`src/rtl/display_pic_scroll_if.sv`:
```
// Scan, scroll, ROM and pixel-out signal bundle for display_pic_scroll.
// The timing controller/testbench side uses master; the picture stage uses slave.
interface display_pic_scroll_if #(
    parameter int unsigned COLOR_BITS = 4,
    parameter int unsigned IMG_W_LOG2 = 10,
    parameter int unsigned IMG_H_LOG2 = 9
) ();
    logic [9:0]                       h_addr;
    logic [9:0]                       v_addr;
    logic                             valid_in;
    logic                             scroll_req;
    logic [IMG_W_LOG2-1:0]            scroll_dx;
    logic [IMG_H_LOG2-1:0]            scroll_dy;
    logic                             scroll_ack;
    logic [IMG_W_LOG2+IMG_H_LOG2-1:0] rom_addr;
    logic [3*COLOR_BITS-1:0]          rom_data;
    logic [23:0]                      data;
    logic                             valid_out;

    modport master (
        output h_addr, v_addr, valid_in, scroll_req, scroll_dx, scroll_dy, rom_data,
        input  scroll_ack, rom_addr, data, valid_out
    );

    modport slave (
        input  h_addr, v_addr, valid_in, scroll_req, scroll_dx, scroll_dy, rom_data,
        output scroll_ack, rom_addr, data, valid_out
    );
endinterface

```
`src/rtl/display_pic_scroll.sv`:
```
// Picture display stage: scan position -> scaled/scrolled ROM address -> 24-bit RGB.
// Define DISPLAY_PIC_EXPAND_EN for bit-replicated channel expansion (default: left-aligned).
module display_pic_scroll #(
    parameter int unsigned COLOR_BITS = 4,
    parameter int unsigned IMG_W_LOG2 = 10,
    parameter int unsigned IMG_H_LOG2 = 9,
    parameter int unsigned SCALE_LOG2 = 0,
    parameter int unsigned ROM_LAT    = 1
) (
    input logic                clk_div,
    input logic                rst,
    display_pic_scroll_if.slave bus
);

    logic [IMG_W_LOG2-1:0] x_q, x_d;
    logic [IMG_H_LOG2-1:0] y_q, y_d;
    logic                  vld_a_q, vld_a_d;
    logic [ROM_LAT-1:0]    vpipe_q, vpipe_d;
    logic [23:0]           data_q, data_d;
    logic                  valid_out_q, valid_out_d;
    logic                  ack_q, ack_d;
    logic [IMG_W_LOG2-1:0] dx_pend_q, dx_pend_d, dx_act_q, dx_act_d;
    logic [IMG_H_LOG2-1:0] dy_pend_q, dy_pend_d, dy_act_q, dy_act_d;
    logic                  pend_q, pend_d;

    logic                  frame_start;
    logic                  activate;
    logic [9:0]            h_sh, v_sh;

    function automatic logic [7:0] expand_ch(input logic [COLOR_BITS-1:0] c);
        logic [7:0] r;
        r = '0;
`ifdef DISPLAY_PIC_EXPAND_EN
        for (int unsigned i = 0; i < 8; i++)
            r[7-i] = c[COLOR_BITS-1-(i % COLOR_BITS)];
`else
        for (int unsigned i = 0; i < COLOR_BITS; i++)
            r[7-i] = c[COLOR_BITS-1-i];
`endif
        return r;
    endfunction

    always_comb begin
        frame_start = bus.valid_in && (bus.h_addr == '0) && (bus.v_addr == '0);
        // A request landing on frame_start replaces the pending offsets and defers activation.
        activate    = frame_start && pend_q && !bus.scroll_req;

        dx_act_d  = activate ? dx_pend_q : dx_act_q;
        dy_act_d  = activate ? dy_pend_q : dy_act_q;
        dx_pend_d = bus.scroll_req ? bus.scroll_dx : dx_pend_q;
        dy_pend_d = bus.scroll_req ? bus.scroll_dy : dy_pend_q;
        pend_d    = bus.scroll_req ? 1'b1 : (activate ? 1'b0 : pend_q);
        ack_d     = activate;

        h_sh    = bus.h_addr >> SCALE_LOG2;
        v_sh    = bus.v_addr >> SCALE_LOG2;
        x_d     = IMG_W_LOG2'(h_sh) + dx_act_d;
        y_d     = IMG_H_LOG2'(v_sh) + dy_act_d;
        vld_a_d = bus.valid_in;

        vpipe_d    = '0;
        vpipe_d[0] = vld_a_q;
        for (int unsigned i = 1; i < ROM_LAT; i++)
            vpipe_d[i] = vpipe_q[i-1];

        valid_out_d = vpipe_q[ROM_LAT-1];
        data_d      = '0;
        if (vpipe_q[ROM_LAT-1])
            data_d = {expand_ch(bus.rom_data[3*COLOR_BITS-1 -: COLOR_BITS]),
                      expand_ch(bus.rom_data[2*COLOR_BITS-1 -: COLOR_BITS]),
                      expand_ch(bus.rom_data[COLOR_BITS-1:0])};
    end

    always_ff @(posedge clk_div or posedge rst) begin
        if (rst) begin
            x_q         <= '0;
            y_q         <= '0;
            vld_a_q     <= 1'b0;
            vpipe_q     <= '0;
            data_q      <= '0;
            valid_out_q <= 1'b0;
            ack_q       <= 1'b0;
            dx_pend_q   <= '0;
            dy_pend_q   <= '0;
            dx_act_q    <= '0;
            dy_act_q    <= '0;
            pend_q      <= 1'b0;
        end else begin
            x_q         <= x_d;
            y_q         <= y_d;
            vld_a_q     <= vld_a_d;
            vpipe_q     <= vpipe_d;
            data_q      <= data_d;
            valid_out_q <= valid_out_d;
            ack_q       <= ack_d;
            dx_pend_q   <= dx_pend_d;
            dy_pend_q   <= dy_pend_d;
            dx_act_q    <= dx_act_d;
            dy_act_q    <= dy_act_d;
            pend_q      <= pend_d;
        end
    end

    assign bus.rom_addr   = {x_q, y_q};
    assign bus.data       = data_q;
    assign bus.valid_out  = valid_out_q;
    assign bus.scroll_ack = ack_q;

endmodule
```
`src/flat_wrapper.sv`:
```
// flat-port wrapper written by rule: the top's interface ports become plain ports
module display_pic_scroll_flat 
#(
    parameter int unsigned COLOR_BITS = 4,
    parameter int unsigned IMG_W_LOG2 = 10,
    parameter int unsigned IMG_H_LOG2 = 9,
    parameter int unsigned SCALE_LOG2 = 0,
    parameter int unsigned ROM_LAT    = 1
)
  (clk_div, rst, bus_h_addr, bus_v_addr, bus_valid_in, bus_scroll_req, bus_scroll_dx, bus_scroll_dy, bus_rom_data, bus_scroll_ack, bus_rom_addr, bus_data, bus_valid_out);
  display_pic_scroll_if #(.COLOR_BITS(COLOR_BITS), .IMG_W_LOG2(IMG_W_LOG2), .IMG_H_LOG2(IMG_H_LOG2)) bus_i ();
  input logic clk_div;
  input logic rst;
  input wire logic [$bits(bus_i.h_addr)-1:0] bus_h_addr;
  input wire logic [$bits(bus_i.v_addr)-1:0] bus_v_addr;
  input wire logic [$bits(bus_i.valid_in)-1:0] bus_valid_in;
  input wire logic [$bits(bus_i.scroll_req)-1:0] bus_scroll_req;
  input wire logic [$bits(bus_i.scroll_dx)-1:0] bus_scroll_dx;
  input wire logic [$bits(bus_i.scroll_dy)-1:0] bus_scroll_dy;
  input wire logic [$bits(bus_i.rom_data)-1:0] bus_rom_data;
  output wire logic [$bits(bus_i.scroll_ack)-1:0] bus_scroll_ack;
  output wire logic [$bits(bus_i.rom_addr)-1:0] bus_rom_addr;
  output wire logic [$bits(bus_i.data)-1:0] bus_data;
  output wire logic [$bits(bus_i.valid_out)-1:0] bus_valid_out;
  assign bus_i.h_addr = bus_h_addr;
  assign bus_i.v_addr = bus_v_addr;
  assign bus_i.valid_in = bus_valid_in;
  assign bus_i.scroll_req = bus_scroll_req;
  assign bus_i.scroll_dx = bus_scroll_dx;
  assign bus_i.scroll_dy = bus_scroll_dy;
  assign bus_i.rom_data = bus_rom_data;
  assign bus_scroll_ack = bus_i.scroll_ack;
  assign bus_rom_addr = bus_i.rom_addr;
  assign bus_data = bus_i.data;
  assign bus_valid_out = bus_i.valid_out;
  display_pic_scroll #(.COLOR_BITS(COLOR_BITS), .IMG_W_LOG2(IMG_W_LOG2), .IMG_H_LOG2(IMG_H_LOG2), .SCALE_LOG2(SCALE_LOG2), .ROM_LAT(ROM_LAT)) u_core (.clk_div(clk_div), .rst(rst), .bus(bus_i));
endmodule
```
`config.mk`:
```
export PLATFORM = ihp-sg13g2
export DESIGN_NAME = display_pic_scroll_flat
export DESIGN_NICKNAME = d
export VERILOG_FILES = /design/src/rtl/display_pic_scroll_if.sv /design/src/rtl/display_pic_scroll.sv /design/src/flat_wrapper.sv
export SDC_FILE = /design/constraint.sdc
export NUM_CORES = 1
export LEC_CHECK = 0
export ABC_CLOCK_PERIOD_IN_PS = 2530
export BUFFER_PORTS_ARGS = -buffer_cell sg13g2_buf_2
export CAP_MARGIN = 10
export CORE_ASPECT_RATIO = 1.2
export CORE_UTILIZATION = 35
export CTS_CLUSTER_DIAMETER = 100
export DETAILED_ROUTE_END_ITERATION = 8
export HOLD_SLACK_MARGIN = 0.06
export PLACE_DENSITY_LB_ADDON = 0.2
export SYNTH_ARGS = -nofsm -noshare
export SYNTH_HDL_FRONTEND = slang
export SYNTH_SLANG_ARGS = --single-unit
```
`constraint.sdc`:
```
create_clock -name clk_div -period 2.53 [get_ports clk_div]
set_clock_uncertainty 0.2 [all_clocks]
set_input_delay 0.3795 -clock clk_div [delete_from_list [all_inputs] [get_ports clk_div]]
set_output_delay 0.3795 -clock clk_div [all_outputs]
set_load 0.1 [all_outputs]
```
* After elaboration in Yosys (flattened, before gate mapping) *
Cells that the tools add are included.

word-level totals
  word-level logic and storage cells = 27
  register bits after elaboration = 86
  bits of input ports = 55
  output and inout port bits = 45

cells by class
  mux-type cells = 5
  reductions and logical operators = 8
  add/sub/neg operators = 2

operators by type and width
  operator            count
  24-bit 2-to-1 mux   1
  10-bit logical NOT  2
  10-bit adder        1
  10-bit 2-to-1 mux   1
  9-bit adder         1
  9-bit 2-to-1 mux    1
  1-bit logical AND   4
  1-bit 2-to-1 mux    2
  2-bit nonzero test  1
  1-bit logical NOT   1

* Logic depth before layout (Yosys ltp) *
Gate-level depths: netlist of the first run.

  word-level depth = 7
  gate-level depth with buffers = 12

* Least setup slack after synthesis of the first run *
No wires, ideal clock.

  kind = input to register
  from = in bus_v_addr[6]
  to = reg u_core.y_q[8]
  slack = 0.239 ns
  data required time = 2.194 ns
  path buffers = 3
  arrival time = 1.955 ns
  cell stages on the path = 12
  cells stage by stage = buf_8 > or4_1 > or4_1 > buf_4 > nor2_2 > mux2_2 > xor2_1 > buf_8 > or3_1 > a22oi_1 > or2_1 > nor4_2

between the ends
  longest elaborated chain between the ends = 6

ends and longest elaborated chain
  what                             RTL line                  RTL
  from (decl)                      flat_wrapper.sv:15        input wire logic [$bits(bus_i.v_addr)-1:0] bus_v_addr;
  10-bit logical NOT               display_pic_scroll.sv:44  frame_start = bus.valid_in && (bus.h_addr == '0) && (bus.v_addr == '0);
  1-bit logical AND                display_pic_scroll.sv:44
  1-bit logical AND (2 in series)  display_pic_scroll.sv:46  activate = frame_start && pend_q && !bus.scroll_req;
  9-bit 2-to-1 mux                 display_pic_scroll.sv:49  dy_act_d = activate ? dy_pend_q : dy_act_q;
  named net u_core.dy_act_d[8]     display_pic_scroll.sv:23  logic [IMG_H_LOG2-1:0] dy_pend_q, dy_pend_d, dy_act_q, dy_act_d;
  9-bit adder                      display_pic_scroll.sv:58  y_d = IMG_H_LOG2'(v_sh) + dy_act_d;
  named net u_core.y_d[8]          display_pic_scroll.sv:16  logic [IMG_H_LOG2-1:0] y_q, y_d;
  to (signal assigned)             display_pic_scroll.sv:90  y_q <= y_d;
  to (decl)                        display_pic_scroll.sv:16

The timed path passes the listed nets, and every way through them passes these cells.
A chain may end at the register's enable or synchronous reset.

* Worst setup path after layout of the first run *
  from = in bus_v_addr[0]
  to = reg u_core.x_q[9]

between the ends
  longest elaborated chain between the ends = 6

ends and longest elaborated chain
  what                             RTL line                  RTL
  10-bit logical NOT               display_pic_scroll.sv:44
  1-bit logical AND                display_pic_scroll.sv:44
  1-bit logical AND (2 in series)  display_pic_scroll.sv:46
  10-bit 2-to-1 mux                display_pic_scroll.sv:48  dx_act_d = activate ? dx_pend_q : dx_act_q;
  named net u_core.dx_act_d[3]     display_pic_scroll.sv:22  logic [IMG_W_LOG2-1:0] dx_pend_q, dx_pend_d, dx_act_q, dx_act_d;
  10-bit adder                     display_pic_scroll.sv:57  x_d = IMG_W_LOG2'(h_sh) + dx_act_d;
  named net u_core.x_d[9]          display_pic_scroll.sv:15  logic [IMG_W_LOG2-1:0] x_q, x_d;
  to (signal assigned)             display_pic_scroll.sv:76  x_q <= '0;
  to (signal assigned)             display_pic_scroll.sv:89  x_q <= x_d;
  to (decl)                        display_pic_scroll.sv:15

The timed path passes the listed nets, and every way through them passes these cells.

==> summary.md, run 1 <==
* **Synth Flop Type** sg13g2_dfrbpq_1
* **minimum setup slack among reg-to-reg paths** 0.53 ns
* **number of port buffers** 87
* **synthesized-area fraction occupied by xor and xnor cells** 5.14%
* **category of the worst setup path capture point** register
* **worst-case headroom to the max-slew limit** 89.4%
* **area of the die** 29300 um^2
* **maximum ir drop on the vdd rail** 13.1 mV
* **maximum buffer depth of the clock tree** 2
* **number of antenna diodes** 0
* **max-fanout violation count** 1
* **fraction of final layout cells sized beyond drive strength 1** 27.5%
* **minimum period implied by the final worst setup slack** 2.39 ns
* **crit path max-delay cell type** sg13g2_dlygate4sd3_1
* **number of cells traversed by the worst hold path** 2
* **result of the run** finished with violations
* **family with the most delay on the worst path** simple AND/OR/NAND/NOR gates
* **instance count of the mapped netlist** 324
* **flops & latches, synth** 74
* **endpoint of the lowest-slack register-to-register path** u_core.x_q[9]
* **mux cell area share after synthesis** 9.14%
* **Hold Worst Slack** 0.0767 ns
* **number of nets still failing antenna checks after routing** 0
* **Std-Cell Core Area** 18300 um^2
* **crit start category** input port
* **Vias** 2758
* **clock-pin slew of the registers on the worst-case setup and hold paths** 0.03 ns
* **number of fill cells** 1080
* **transition time at the pin with the least slew margin** 0.265 ns
* **largest family of logic cells by synthesized area** simple AND/OR/NAND/NOR gates
* **final-report setup violation count** 0
* **number of search-and-repair iterations in the first detailed-routing pass** 4
* **required arrival time at the worst endpoint** 2.47 ns
* **part of the Yosys area used for sequential elements** 55.9%
* **total routing resource utilization after global routing** 6.18%
* **WL per Instance** 27.2 um
* **final-report max-slew violation count** 0
* **number of global-route vias before repair** 2980
* **arrival time at the worst endpoint** 2.33 ns
* **cells traversed along the worst timing path** dlygate4sd3_1 -> buf_2 -> nor4_2 -> buf_2 -> nand2_2 -> nor2_2 -> buf_1 -> mux2_2 -> o21ai_1 -> nor4_2 -> a21o_2 -> a22oi_1 -> nor4_1
* **wire length after detailed routing** 13200 um
* **RSZ-0062 raised after global routing** no
* **first-pass GRT wire length** 19900 um
* **maximum number of pins on one net before global-route repair** 17
* **min-delay worst type** input port to register
* **Initial Util** 35.5%
* **Worst-Skew Late Latency** 0.29 ns
* **critical path fanouts, max** 7
* **reported max-cap violation count** 0
* **net count of the finished layout** 535
* **Final TNS setup** 0 ns
* **area share of and/or/nand/nor cells after synthesis** 18.3%
* **remaining global-route overflow** 0
* **TritonCTS clock tree** done
* **ratio of final minimum period to clock period** 94.6%
* **Netlist Area Pre-Place** 6490 um^2
* **switching power** 606 uW
* **design internal power** 2670 uW
* **count of synthesis-stage warnings from yosys** 1
* **antenna violations before repair** 0
* **path depth of the worst reg2reg path** 10
* **Taps Inserted** 0
* **syn avg cell area** 20.0 um^2
* **Pleak** 0.662 uW
* **DRC Markers** 0
* **Multi-input gate area** 2600 um^2
* **Die Y** 184 um
* **die width** 159 um
* **placer congestion estimate** 0.520
* **number of cell rows** 39
* **relative contribution of sequential cells to total power** 50.0%
* **PnR Total Power** 3280 uW
* **Iteration-0 DRC Markers** 124
* **Clock Sink Count** 74
* **switching part of the total** 18.5%
* **routed via count divided by cell count** 5.70
* **Worst Path Class, Setup** input port to register
* **power density cells** 381 nW/um^2
* **distinct cell type count after synthesis** 37
* **fmax** 418 MHz
* **clock network fraction of total power** 40.9%
* **synthesis-to-layout area growth** 32.6%
* **failing checks** fanout limit
* **area fraction in compound gates after synthesis** 7.01%
* **startpoint of the worst hold path** bus_scroll_dy[5]
* **Top-Level Pins** 100
* **area occupied by registers** 3630 um^2
* **CTS buffer count** 17
* **level count of the clock H-tree** 4
* **Hold Path End** u_core.dy_pend_q[5]
* **sum of net half-perimeters after detailed placement** 10200 um
* **number of hold-slack violations in the final timing report** 0
* **Critical R2R Launch** u_core.pend_q
* **part of the power in combinational logic** 9.1%
* **slowest cell delay on critical path** 0.36 ns
* **buffer cell driving the clock tree root** sg13g2_buf_8
* **Buffers & Inverters on Critical Path** 4
-- worst reg2reg max path, stage delays in order, from the launching register on --
cell,delay [ns]
sg13g2_dfrbpq_1,0.18
sg13g2_nand3b_1,0.12
sg13g2_or4_1,0.20
sg13g2_nor2_2,0.14
sg13g2_buf_1,0.11
sg13g2_mux2_2,0.16
sg13g2_o21ai_1,0.09
sg13g2_nor4_2,0.24
sg13g2_a21o_2,0.15
sg13g2_a22oi_1,0.07
sg13g2_nor4_1,0.18
-- power groups by stage --
stage	registers [uW]	clock network [uW]	logic, uW
after floorplan	1740	0	115
after global placement	1650	0	275
after detailed placement	1650	0	276
after CTS	1640	1370	298
after global routing	1640	1410	317
final	1640	1340	299
-- state kept, by name (all words and copies together), names as in the netlist --
| register | cells |
|---|---|
| u_core.bus.data | 12 |
| u_core.dx_act_q | 10 |
| u_core.dx_pend_q | 10 |
| u_core.x_q | 10 |
| u_core.dy_act_q | 9 |
| u_core.dy_pend_q | 9 |
| u_core.y_q | 9 |
| u_core.bus.scroll_ack | 1 |
| u_core.bus.valid_out | 1 |
| u_core.pend_q | 1 |
| u_core.valid_out_d | 1 |
| u_core.vld_a_q | 1 |
-- synth_stat cells, types with 5 or more instances --
| master | instances | area, um^2 |
|---|---|---|
| sg13g2_nand3_1 | 12 | 109 |
| sg13g2_xnor2_1 | 16 | 232 |
| sg13g2_or2_1 | 5 | 45.4 |
| sg13g2_dfrbpq_1 | 74 | 3630 |
| sg13g2_nand3b_1 | 6 | 76.2 |
| sg13g2_a22oi_1 | 5 | 54.2 |
| sg13g2_buf_1 | 16 | 116 |
| sg13g2_buf_8 | 5 | 118 |
| sg13g2_inv_1 | 7 | 38.1 |
| sg13g2_o21ai_1 | 17 | 154 |
| sg13g2_mux2_1 | 25 | 454 |
| sg13g2_a21oi_1 | 15 | 136 |
| sg13g2_nand2_1 | 25 | 181 |
| sg13g2_nor4_1 | 5 | 54.4 |
| sg13g2_and2_1 | 17 | 154 |
| sg13g2_xor2_1 | 7 | 102 |
| sg13g2_nor2_1 | 16 | 116 |
| sg13g2_mux2_2 | 7 | 140 |
-- layout make-up --
cell class	instances	share of cell area (%)
clock buffer	17	8.71
tie	12	1.01
timing repair buffer	148	17.1
sequential	74	42.1
multi-input combinational	220	30.2
inverter	7	0.443
clock inverter	6	0.379
-- worst max-delay path by stage --
| stage | slack, ns | cells past startpoint | to | from |
|---|---|---|---|---|
| floorplan | 0.24 | 12 | u_core.y_q[8] | bus_v_addr[6] |
| global placement | 0.05 | 11 | u_core.y_q[8] | bus_h_addr[5] |
| detailed placement | 0.006 | 11 | u_core.y_q[8] | bus_h_addr[5] |
| CTS | 0.03 | 13 | u_core.y_q[8] | bus_v_addr[0] |
| global route | 0.01 | 13 | u_core.x_q[9] | bus_v_addr[0] |
| finish | 0.14 | 13 | u_core.x_q[9] | bus_v_addr[0] |
-- placed cells by master (no fill, tap or decap) --
master and count:
sg13g2_and3_1 4, sg13g2_o21ai_1 17, sg13g2_tielo 12, sg13g2_a21o_1 3
sg13g2_mux2_1 25, sg13g2_inv_1 13, sg13g2_a21oi_1 13, sg13g2_nor2_1 16
sg13g2_nand2b_1 3, sg13g2_xor2_1 7, sg13g2_nand3_1 12, sg13g2_or4_2 2
sg13g2_dlygate4sd3_1 24, sg13g2_nor3_1 2, sg13g2_nand2_2 1, sg13g2_or3_2 4
sg13g2_a21oi_2 3, sg13g2_buf_1 33, sg13g2_buf_16 16, sg13g2_nor4_1 3
sg13g2_and2_1 17, sg13g2_nand4_1 3, sg13g2_or2_1 5, sg13g2_a21o_2 1
sg13g2_a221oi_1 3, sg13g2_and4_1 2, sg13g2_nor2_2 1, sg13g2_buf_2 90
sg13g2_buf_8 2, sg13g2_or3_1 3, sg13g2_dfrbpq_1 74, sg13g2_nand3b_1 6
sg13g2_a22oi_1 5, sg13g2_nor4_2 6, sg13g2_mux2_2 7, sg13g2_or4_1 2
sg13g2_xnor2_1 16, sg13g2_nand2_1 25, sg13g2_nor2b_1 3
-- per-stage QoR --
| step | setup slack (ns) | util [%] | instances | instance area (um^2) |
|---|---|---|---|---|
| detailed placement | 0.00623 | 40.2 | 431 | 7340 |
| finish | 0.135 | 47.1 | 484 | 8610 |
| floorplan | 0.239 | - | 335 | 6570 |
| global route | 0.0130 | 47.1 | 484 | 8610 |
| CTS | 0.0338 | 46.5 | 476 | 8480 |
| global placement | 0.0530 | 40.2 | 431 | 7340 |
-- layer usage --
metal   wire length [um]  track usage, %  part of all wire (%)  up-vias
Metal4               320           0.220                   2.4        0
Metal1                 -               -                     -     1484
Metal3              5630            9.34                    43       50
Metal5                 0               0                     0        -
Metal2              7210            16.1                    55     1224
-- logic make-up after synthesis --
kind of cell | count (synthesis)
flops | 74
xor+xnor | 23
simple gates | 120
mux | 32
buf+inv | 29
other cells | 1
compound gates | 45
-- timing repair --
item / CTS / global route
hold buffers: 22 / 2
setup buffers: 0 / 6
setup endpoints to repair: 0 / 5
gates resized for setup: 0 / 8
endpoints found under the hold margin: 22 / 2
Power figures use the tool's default switching activity.
==> run 2, diff against run 1 <==
--- a/config.mk
+++ b/config.mk
@@ -12,6 +12,7 @@
 export CORE_UTILIZATION = 35
 export CTS_CLUSTER_DIAMETER = 100
 export DETAILED_ROUTE_END_ITERATION = 8
+export GPL_TIMING_DRIVEN = 0
 export HOLD_SLACK_MARGIN = 0.06
 export PLACE_DENSITY_LB_ADDON = 0.2
 export SYNTH_ARGS = -nofsm -noshare
==> run 2 against run 1 <==
Net effect:
- setup slack worse by 0.019 ns
- sequential cell count is the same
- die area is the same
- design area is 2.8% higher
- critical path depth increased by 1
- combinational power rose by 6%
- via count decreased by 0.18%
- non-clock buffer count increased by 15
- global-route usage rose by 0.30 points
- maximum frequency is 0.79% lower
- largest power group unchanged
- cell count up 3.1%
- sequential share of layout area shrank 1.2 points
- the flow still finishes with violations (fanout limit)
- critical endpoint is now u_core.y_q[8]
==> summary.md, run 2 (synthesis gave the netlist of run 1 again) <==
* **antenna violations before repair** 0, unchanged
* **Iteration-0 DRC Markers** 158, +27%
* **first-pass GRT wire length** 20700 um, +4.0%
* **placer congestion estimate** 0.524, +0.67%
* **number of cells traversed by the worst hold path** 2, unchanged
* **slowest cell delay on critical path** 0.27 ns, -0.09 ns
* **net count of the finished layout** 550, +2.8%
* **TritonCTS clock tree** done
* **Clock Sink Count** 74, unchanged
* **fraction of final layout cells sized beyond drive strength 1** 26.9%, -0.63 points
* **sum of net half-perimeters after detailed placement** 10400 um, +2.4%
* **endpoint of the lowest-slack register-to-register path** u_core.y_q[8]
* **Top-Level Pins** 100, unchanged
* **Initial Util** 35.5%, unchanged
* **number of standard cells in the final layout excluding fillers** 499, +3.1%
* **Vias** 2753, -0.18%
* **failing checks** fanout limit
* **required arrival time at the worst endpoint** 2.47 ns, about the same
* **CTS buffer count** 17, unchanged
* **maximum number of pins on one net before global-route repair** 17, unchanged
* **number of fill cells** 1073, -0.65%
* **Hold Path End** u_core.dx_pend_q[9]
* **most common cell after layout, fill and taps aside** sg13g2_buf_2
* **final instance area** 8850 um^2, +2.8%
* **arrival time at the worst endpoint** 2.36 ns, +0.03 ns
* **Buffers & Inverters on Critical Path** 5, +1
* **min-delay worst type** input port to register
* **Pleak** 0.651 uW, -1.7%
* **critical path fanouts, max** 8, +1
* **Std-Cell Core Area** 18300 um^2, unchanged
* **Cell Area, Placed** 7500 um^2, +2.2%
* **Worst-Skew Late Latency** 0.31 ns, +0.02 ns
* **worst-case headroom to the max-slew limit** 87.8%, -1.7 points
* **area of the die** 29300 um^2, unchanged
* **number of global-route vias before repair** 3016, +1.2%
* **die width** 159 um, unchanged
* **total routing resource utilization after global routing** 6.48%, +0.30 points
* **max-fanout violation count** 1, unchanged
* **DRC Markers** 0, unchanged
* **number of port buffers** 85, -2.3%
* **maximum ir drop on the vdd rail** 5.06 mV, -61%
* **number of antenna diodes** 0, unchanged
* **Critical R2R Launch** u_core.pend_q
* **Taps Inserted** 0, unchanged
* **transition time at the pin with the least slew margin** 0.307 ns, +0.0417 ns
* **routed via count divided by cell count** 5.52, -3.2%
* **Final TNS setup** 0 ns, unchanged
* **instance count after placement with tap cells included** 442, +2.6%
* **Multi-input gate area** 2590 um^2, -0.42%
* **number of cell rows** 39, unchanged
* **Die Y** 184 um, unchanged
* **remaining global-route overflow** 0, unchanged
* **area occupied by registers** 3630 um^2, unchanged
* **Worst Path Class, Setup** input port to register
* **buffer cell driving the clock tree root** sg13g2_buf_8
* **maximum buffer depth of the clock tree** 2, unchanged
* **minimum setup slack among reg-to-reg paths** 0.30 ns, -0.23 ns
* **level count of the clock H-tree** 4, unchanged
* **ratio of final minimum period to clock period** 95.4%, +0.76 points
* **synthesis-to-layout area growth** 36.4%
* **final-report setup violation count** 0, unchanged
* **crit start category** input port
* **category of the worst setup path capture point** register
* **result of the run** finished with violations
* **wire length after detailed routing** 13800 um, +4.7%
* **fmax** 414 MHz, -0.79%
* **number of search-and-repair iterations in the first detailed-routing pass** 4, unchanged
* **reported max-cap violation count** 0, unchanged
* **crit path max-delay cell type** sg13g2_or4_2
* **family with the most delay on the worst path** simple AND/OR/NAND/NOR gates
* **power density cells** 372 nW/um^2, -2.3%
* **path depth of the worst reg2reg path** 13, +3
* **RSZ-0062 raised after global routing** no
* **number of nets still failing antenna checks after routing** 0, unchanged
* **clock-pin slew of the registers on the worst-case setup and hold paths** 0.03 ns, about the same
* **cells traversed along the worst timing path** buf_2 -> or4_2 -> or4_1 -> buf_4 -> nor2_2 -> buf_8 -> mux2_2 -> xor2_1 -> buf_8 -> buf_2 -> or3_1 -> a22oi_1 -> or2_1 -> nor4_2
* **flip-flop count of the largest register after layout** 12, unchanged
* **final-report max-slew violation count** 0, unchanged
* **top library cells by usage in the layout, fill and taps aside** sg13g2_buf_2 (87), sg13g2_dfrbpq_1 (74), sg13g2_buf_1 (38)
* **WL per Instance** 27.6 um, +1.6%
* **startpoint of the worst hold path** bus_scroll_dx[9]
* **number of hold-slack violations in the final timing report** 0, unchanged
* **minimum period implied by the final worst setup slack** 2.41 ns, +0.0191 ns
==> run 2: how the worst max path moves through the flow <==
stage	slack [ns]	from	depth (start not counted)	end
floorplan	0.24	bus_v_addr[6]	12	u_core.y_q[8]
global placement	-0.17	bus_v_addr[0]	11	u_core.y_q[8]
detailed placement	-0.57	bus_v_addr[0]	13	u_core.y_q[8]
CTS	0.03	bus_h_addr[5]	14	u_core.y_q[8]
global route	0.01	bus_h_addr[5]	14	u_core.y_q[8]
finish	0.12	bus_h_addr[5]	14	u_core.y_q[8]
==> run 2: per-stage QoR <==
stage	hold WS (ns)	power, uW	setup slack [ns]	util (%)
global route	0.0652	3410	0.0132	48.5
finish	0.0810	3300	0.116	48.5
global placement	-0.0157	1930	-0.165	40.2
CTS	0.0606	3320	0.0310	47.7
floorplan	-0.0164	1850	0.239	-
detailed placement	-0.0132	1940	-0.570	41.1
==> run 2: cell type report <==
class | instances | area share, %
repair buffers | 141 | 16.7
inverters | 7 | 0.430
clock buffers | 17 | 8.46
flip-flops and latches | 74 | 41.0
clock inverters | 6 | 0.369
tie cells | 12 | 0.984
plain buffers | 22 | 2.81
multi-input cells | 220 | 29.3
==> run 2: what timing repair did <==
| action | CTS | global route |
|---|---|---|
| pin swaps | 1 | 1 |
| endpoints found under the hold margin | 24 | 7 |
| resized for setup | 3 | 3 |
| hold buffers | 24 | 7 |
| setup buffers | 1 | 2 |
| endpoints found under the setup margin | 4 | 1 |
==> run 2: report_power, final <==
group	switching (uW)	internal, uW
Combinational	204	112
Sequential	13.9	1620
Clock	389	953
Total	607	2690
==> run 2: routing by layer <==
metal / wire (um) / up-vias / share of wire, % / track usage (%)
Metal5: 0 / - / 0 / 0
Metal4: 66 / 0 / 0.48 / 0
Metal3: 6000 / 17 / 44 / 9.95
Metal2: 7710 / 1215 / 56 / 16.8
Metal1: - / 1521 / - / -
==> run 3, diff against run 2 <==
--- a/config.mk
+++ b/config.mk
@@ -6,12 +6,13 @@
 export NUM_CORES = 1
 export LEC_CHECK = 0
 export ABC_CLOCK_PERIOD_IN_PS = 2530
-export BUFFER_PORTS_ARGS = -buffer_cell sg13g2_buf_2
 export CAP_MARGIN = 10
 export CORE_ASPECT_RATIO = 1.2
 export CORE_UTILIZATION = 35
 export CTS_CLUSTER_DIAMETER = 100
 export DETAILED_ROUTE_END_ITERATION = 8
+export DONT_BUFFER_PORTS = 1
+export GPL_ROUTABILITY_DRIVEN = 0
 export GPL_TIMING_DRIVEN = 0
 export HOLD_SLACK_MARGIN = 0.06
 export PLACE_DENSITY_LB_ADDON = 0.2
==> run 3 against run 2 <==
Net effect:
- count of clock-buffer cells in the layout stayed put
- die area stayed put
- design area is 6.7% lower
- the run still ends with fanout limit unresolved
==> summary.md, run 3 (synthesis gave the netlist of run 1 again) <==
* **Hold Path End** u_core.x_q[2]
* **remaining global-route overflow** 0, unchanged
* **part of the power in combinational logic** 5.6%, -4.0 points
* **WL per Instance** 32.2 um, +17%
* **number of global-route vias before repair** 2735, -9.3%
* **Top-Level Pins** 100, unchanged
* **synthesis-to-layout area growth** 27.3%
* **Iteration-0 DRC Markers** 108, -32%
* **level count of the clock H-tree** 4, unchanged
* **number of nets still failing antenna checks after routing** 0, unchanged
* **TritonCTS clock tree** done
* **Taps Inserted** 0, unchanged
* **power density cells** 395 nW/um^2, +6.2%
* **Vias** 2568, -6.7%
* **Std-Cell Core Area** 18300 um^2, unchanged
* **reported max-cap violation count** 0, unchanged
* **top library cells by usage in the layout, fill and taps aside** sg13g2_dfrbpq_1 (74), sg13g2_dlygate4sd3_1 (44), sg13g2_buf_1 (38)
* **category of the worst setup path capture point** register
* **Cell Area, Placed** 6720 um^2, -10%
* **Worst Path Class, Setup** input port to register
* **result of the run** finished with violations
* **number of antenna diodes** 0, unchanged
* **number of port buffers** 0, -100%
* **Pleak** 0.696 uW, +6.9%
* **switching part of the total** 18.4%, -0.020 points
* **maximum ir drop on the vdd rail** 5.10 mV, +0.82%
* **sum of net half-perimeters after detailed placement** 10100 um, -3.5%
* **number of search-and-repair iterations in the first detailed-routing pass** 4, unchanged
* **startpoint of the worst hold path** bus_h_addr[2]
* **ratio of final minimum period to clock period** 93.5%, -1.9 points
* **antenna violations before repair** 0, unchanged
* **Critical R2R Launch** u_core.pend_q
* **clock-pin slew of the registers on the worst-case setup and hold paths** 0.03 ns, about the same
* **failing checks** fanout limit
* **final-report max-slew violation count** 0, unchanged
* **relative contribution of sequential cells to total power** 53.0%, +3.3 points
* **net count of the finished layout** 477, -13%
* **clock network fraction of total power** 41.4%, +0.7 points
* **Die Y** 184 um, unchanged
* **fraction of final layout cells sized beyond drive strength 1** 11.0%, -16 points
* **area of the die** 29300 um^2, unchanged
* **maximum number of pins on one net before global-route repair** 17, unchanged
* **most common cell after layout, fill and taps aside** sg13g2_dfrbpq_1
* **crit path max-delay cell type** sg13g2_or4_1
* **maximum buffer depth of the clock tree** 2, unchanged
* **flip-flop count of the largest register after layout** 12, unchanged
* **CTS buffer count** 17, unchanged
* **Initial Util** 35.5%, unchanged
* **switching power** 601 uW, -1.0%
* **die width** 159 um, unchanged
* **cells traversed along the worst timing path** buf_8 -> or4_1 -> or4_1 -> buf_4 -> nor2_2 -> buf_1 -> mux2_2 -> xor2_1 -> buf_8 -> buf_1 -> or3_1 -> a22oi_1 -> or2_1 -> nor4_2
* **DRC Markers** 0, unchanged
* **Final TNS setup** 0 ns, unchanged
* **number of hold-slack violations in the final timing report** 0, unchanged
* **max-fanout violation count** 1, unchanged
* **crit start category** input port
* **required arrival time at the worst endpoint** 2.48 ns, about the same
* **final-report setup violation count** 0, unchanged
* **RSZ-0062 raised after global routing** no
* **number of cells traversed by the worst hold path** 3, +1
* **Clock Sink Count** 74, unchanged
* **final instance area** 8260 um^2, -6.7%
* **number of cell rows** 39, unchanged
* **path depth of the worst reg2reg path** 13, unchanged
* **routed via count divided by cell count** 6.03, +9.3%
* **design internal power** 2660 uW, -0.87%
* **buffer cell driving the clock tree root** sg13g2_buf_8
* **transition time at the pin with the least slew margin** 0.435 ns, +0.128 ns
* **first-pass GRT wire length** 20400 um, -1.5%
* **Worst-Skew Late Latency** 0.30 ns, about the same
* **arrival time at the worst endpoint** 2.31 ns, -0.05 ns
* **total routing resource utilization after global routing** 6.49%, +0.017 points
* **fmax** 423 MHz, +2.1%
* **endpoint of the lowest-slack register-to-register path** u_core.y_q[8]
* **critical path fanouts, max** 8, unchanged
* **worst-case headroom to the max-slew limit** 82.7%, -5.1 points
* **minimum period implied by the final worst setup slack** 2.36 ns, -0.0491 ns
* **minimum setup slack among reg-to-reg paths** 0.27 ns, -0.03 ns
* **slowest cell delay on critical path** 0.24 ns, -0.03 ns
* **number of fill cells** 1030, -4.0%
* **min-delay worst type** input port to register
* **wire length after detailed routing** 13700 um, -0.54%
run 3: cell count changes in the layout (fill, tap and decap cells not counted):
cell	before	now
sg13g2_nor4_2	6	5
sg13g2_nor4_1	3	4
sg13g2_buf_2	87	2
sg13g2_buf_8	7	6
sg13g2_dlygate4sd3_1	31	44
run 3: critical path: cells and delay by family:
kind / cells / cell delay, ns
AOI/OAI and AO/OA: 1 / 0.05
xor gates and xnor gates: 1 / 0.18
buffers and inverters: 5 / 0.57
muxes: 1 / 0.20
and+or+nand+nor: 6 / 0.93
run 3: final cells by class:
type / instances / area [um^2] / area share, %
Sequential cell: 74 / 3630 / 43.9
Multi-Input combinational cell: 220 / 2580 / 31.3
Timing Repair Buffer: 68 / 896 / 10.9
Clock buffer: 17 / 749 / 9.07
Buffer: 22 / 249 / 3.01
Tie cell: 12 / 87.1 / 1.05
Inverter: 7 / 38.1 / 0.461
Clock inverter: 6 / 32.7 / 0.395
run 3: timing repair:
action                                  CTS  global route
hold endpoints to repair                 43             1
setup buffers                             2             1
gates resized for setup                   0             3
hold buffers                             43             1
pin swaps                                 1             1
endpoints found under the setup margin    5             7
run 3: worst max path at each step:
stage,from,to,cells past startpoint
final,bus_v_addr[6],u_core.y_q[8],14
after global routing,bus_v_addr[6],u_core.y_q[8],13
after CTS,bus_v_addr[7],u_core.y_q[8],12
after detailed placement,bus_v_addr[7],u_core.y_q[8],13
after global placement,bus_v_addr[7],u_core.y_q[8],11
after floorplan,bus_v_addr[6],u_core.y_q[8],12
run 3: power by group through the flow:
stage	clock [uW]	combinational [uW]	sequential, uW
finish	1350	183	1730
global route	1430	198	1730
global placement	0	129	1750
detailed placement	0	137	1740
CTS	1380	183	1730
floorplan	0	115	1740
run 3: per-stage QoR:
stage                     power [uW]  setup slack [ns]  hold WS, ns  utilization [%]  cells
after floorplan                 1850             0.239      -0.0164                -    335
after global placement          1880            -0.162      -0.0157             36.0    335
after detailed placement        1880            -0.529      -0.0158             36.8    356
after CTS                       3300          0.000784       0.0711             45.0    424
after global routing            3360            0.0122       0.0631             45.2    426
final                           3270             0.165       0.0857             45.2    426
run 3: routing by layer:
metal / GRT usage (%) / up-vias / routed length (um)
Metal5: 0 / - / 3
Metal4: 0 / 2 / 168
Metal3: 10.2 / 40 / 6120
Metal2: 16.7 / 1158 / 7410
Metal1: - / 1368 / -
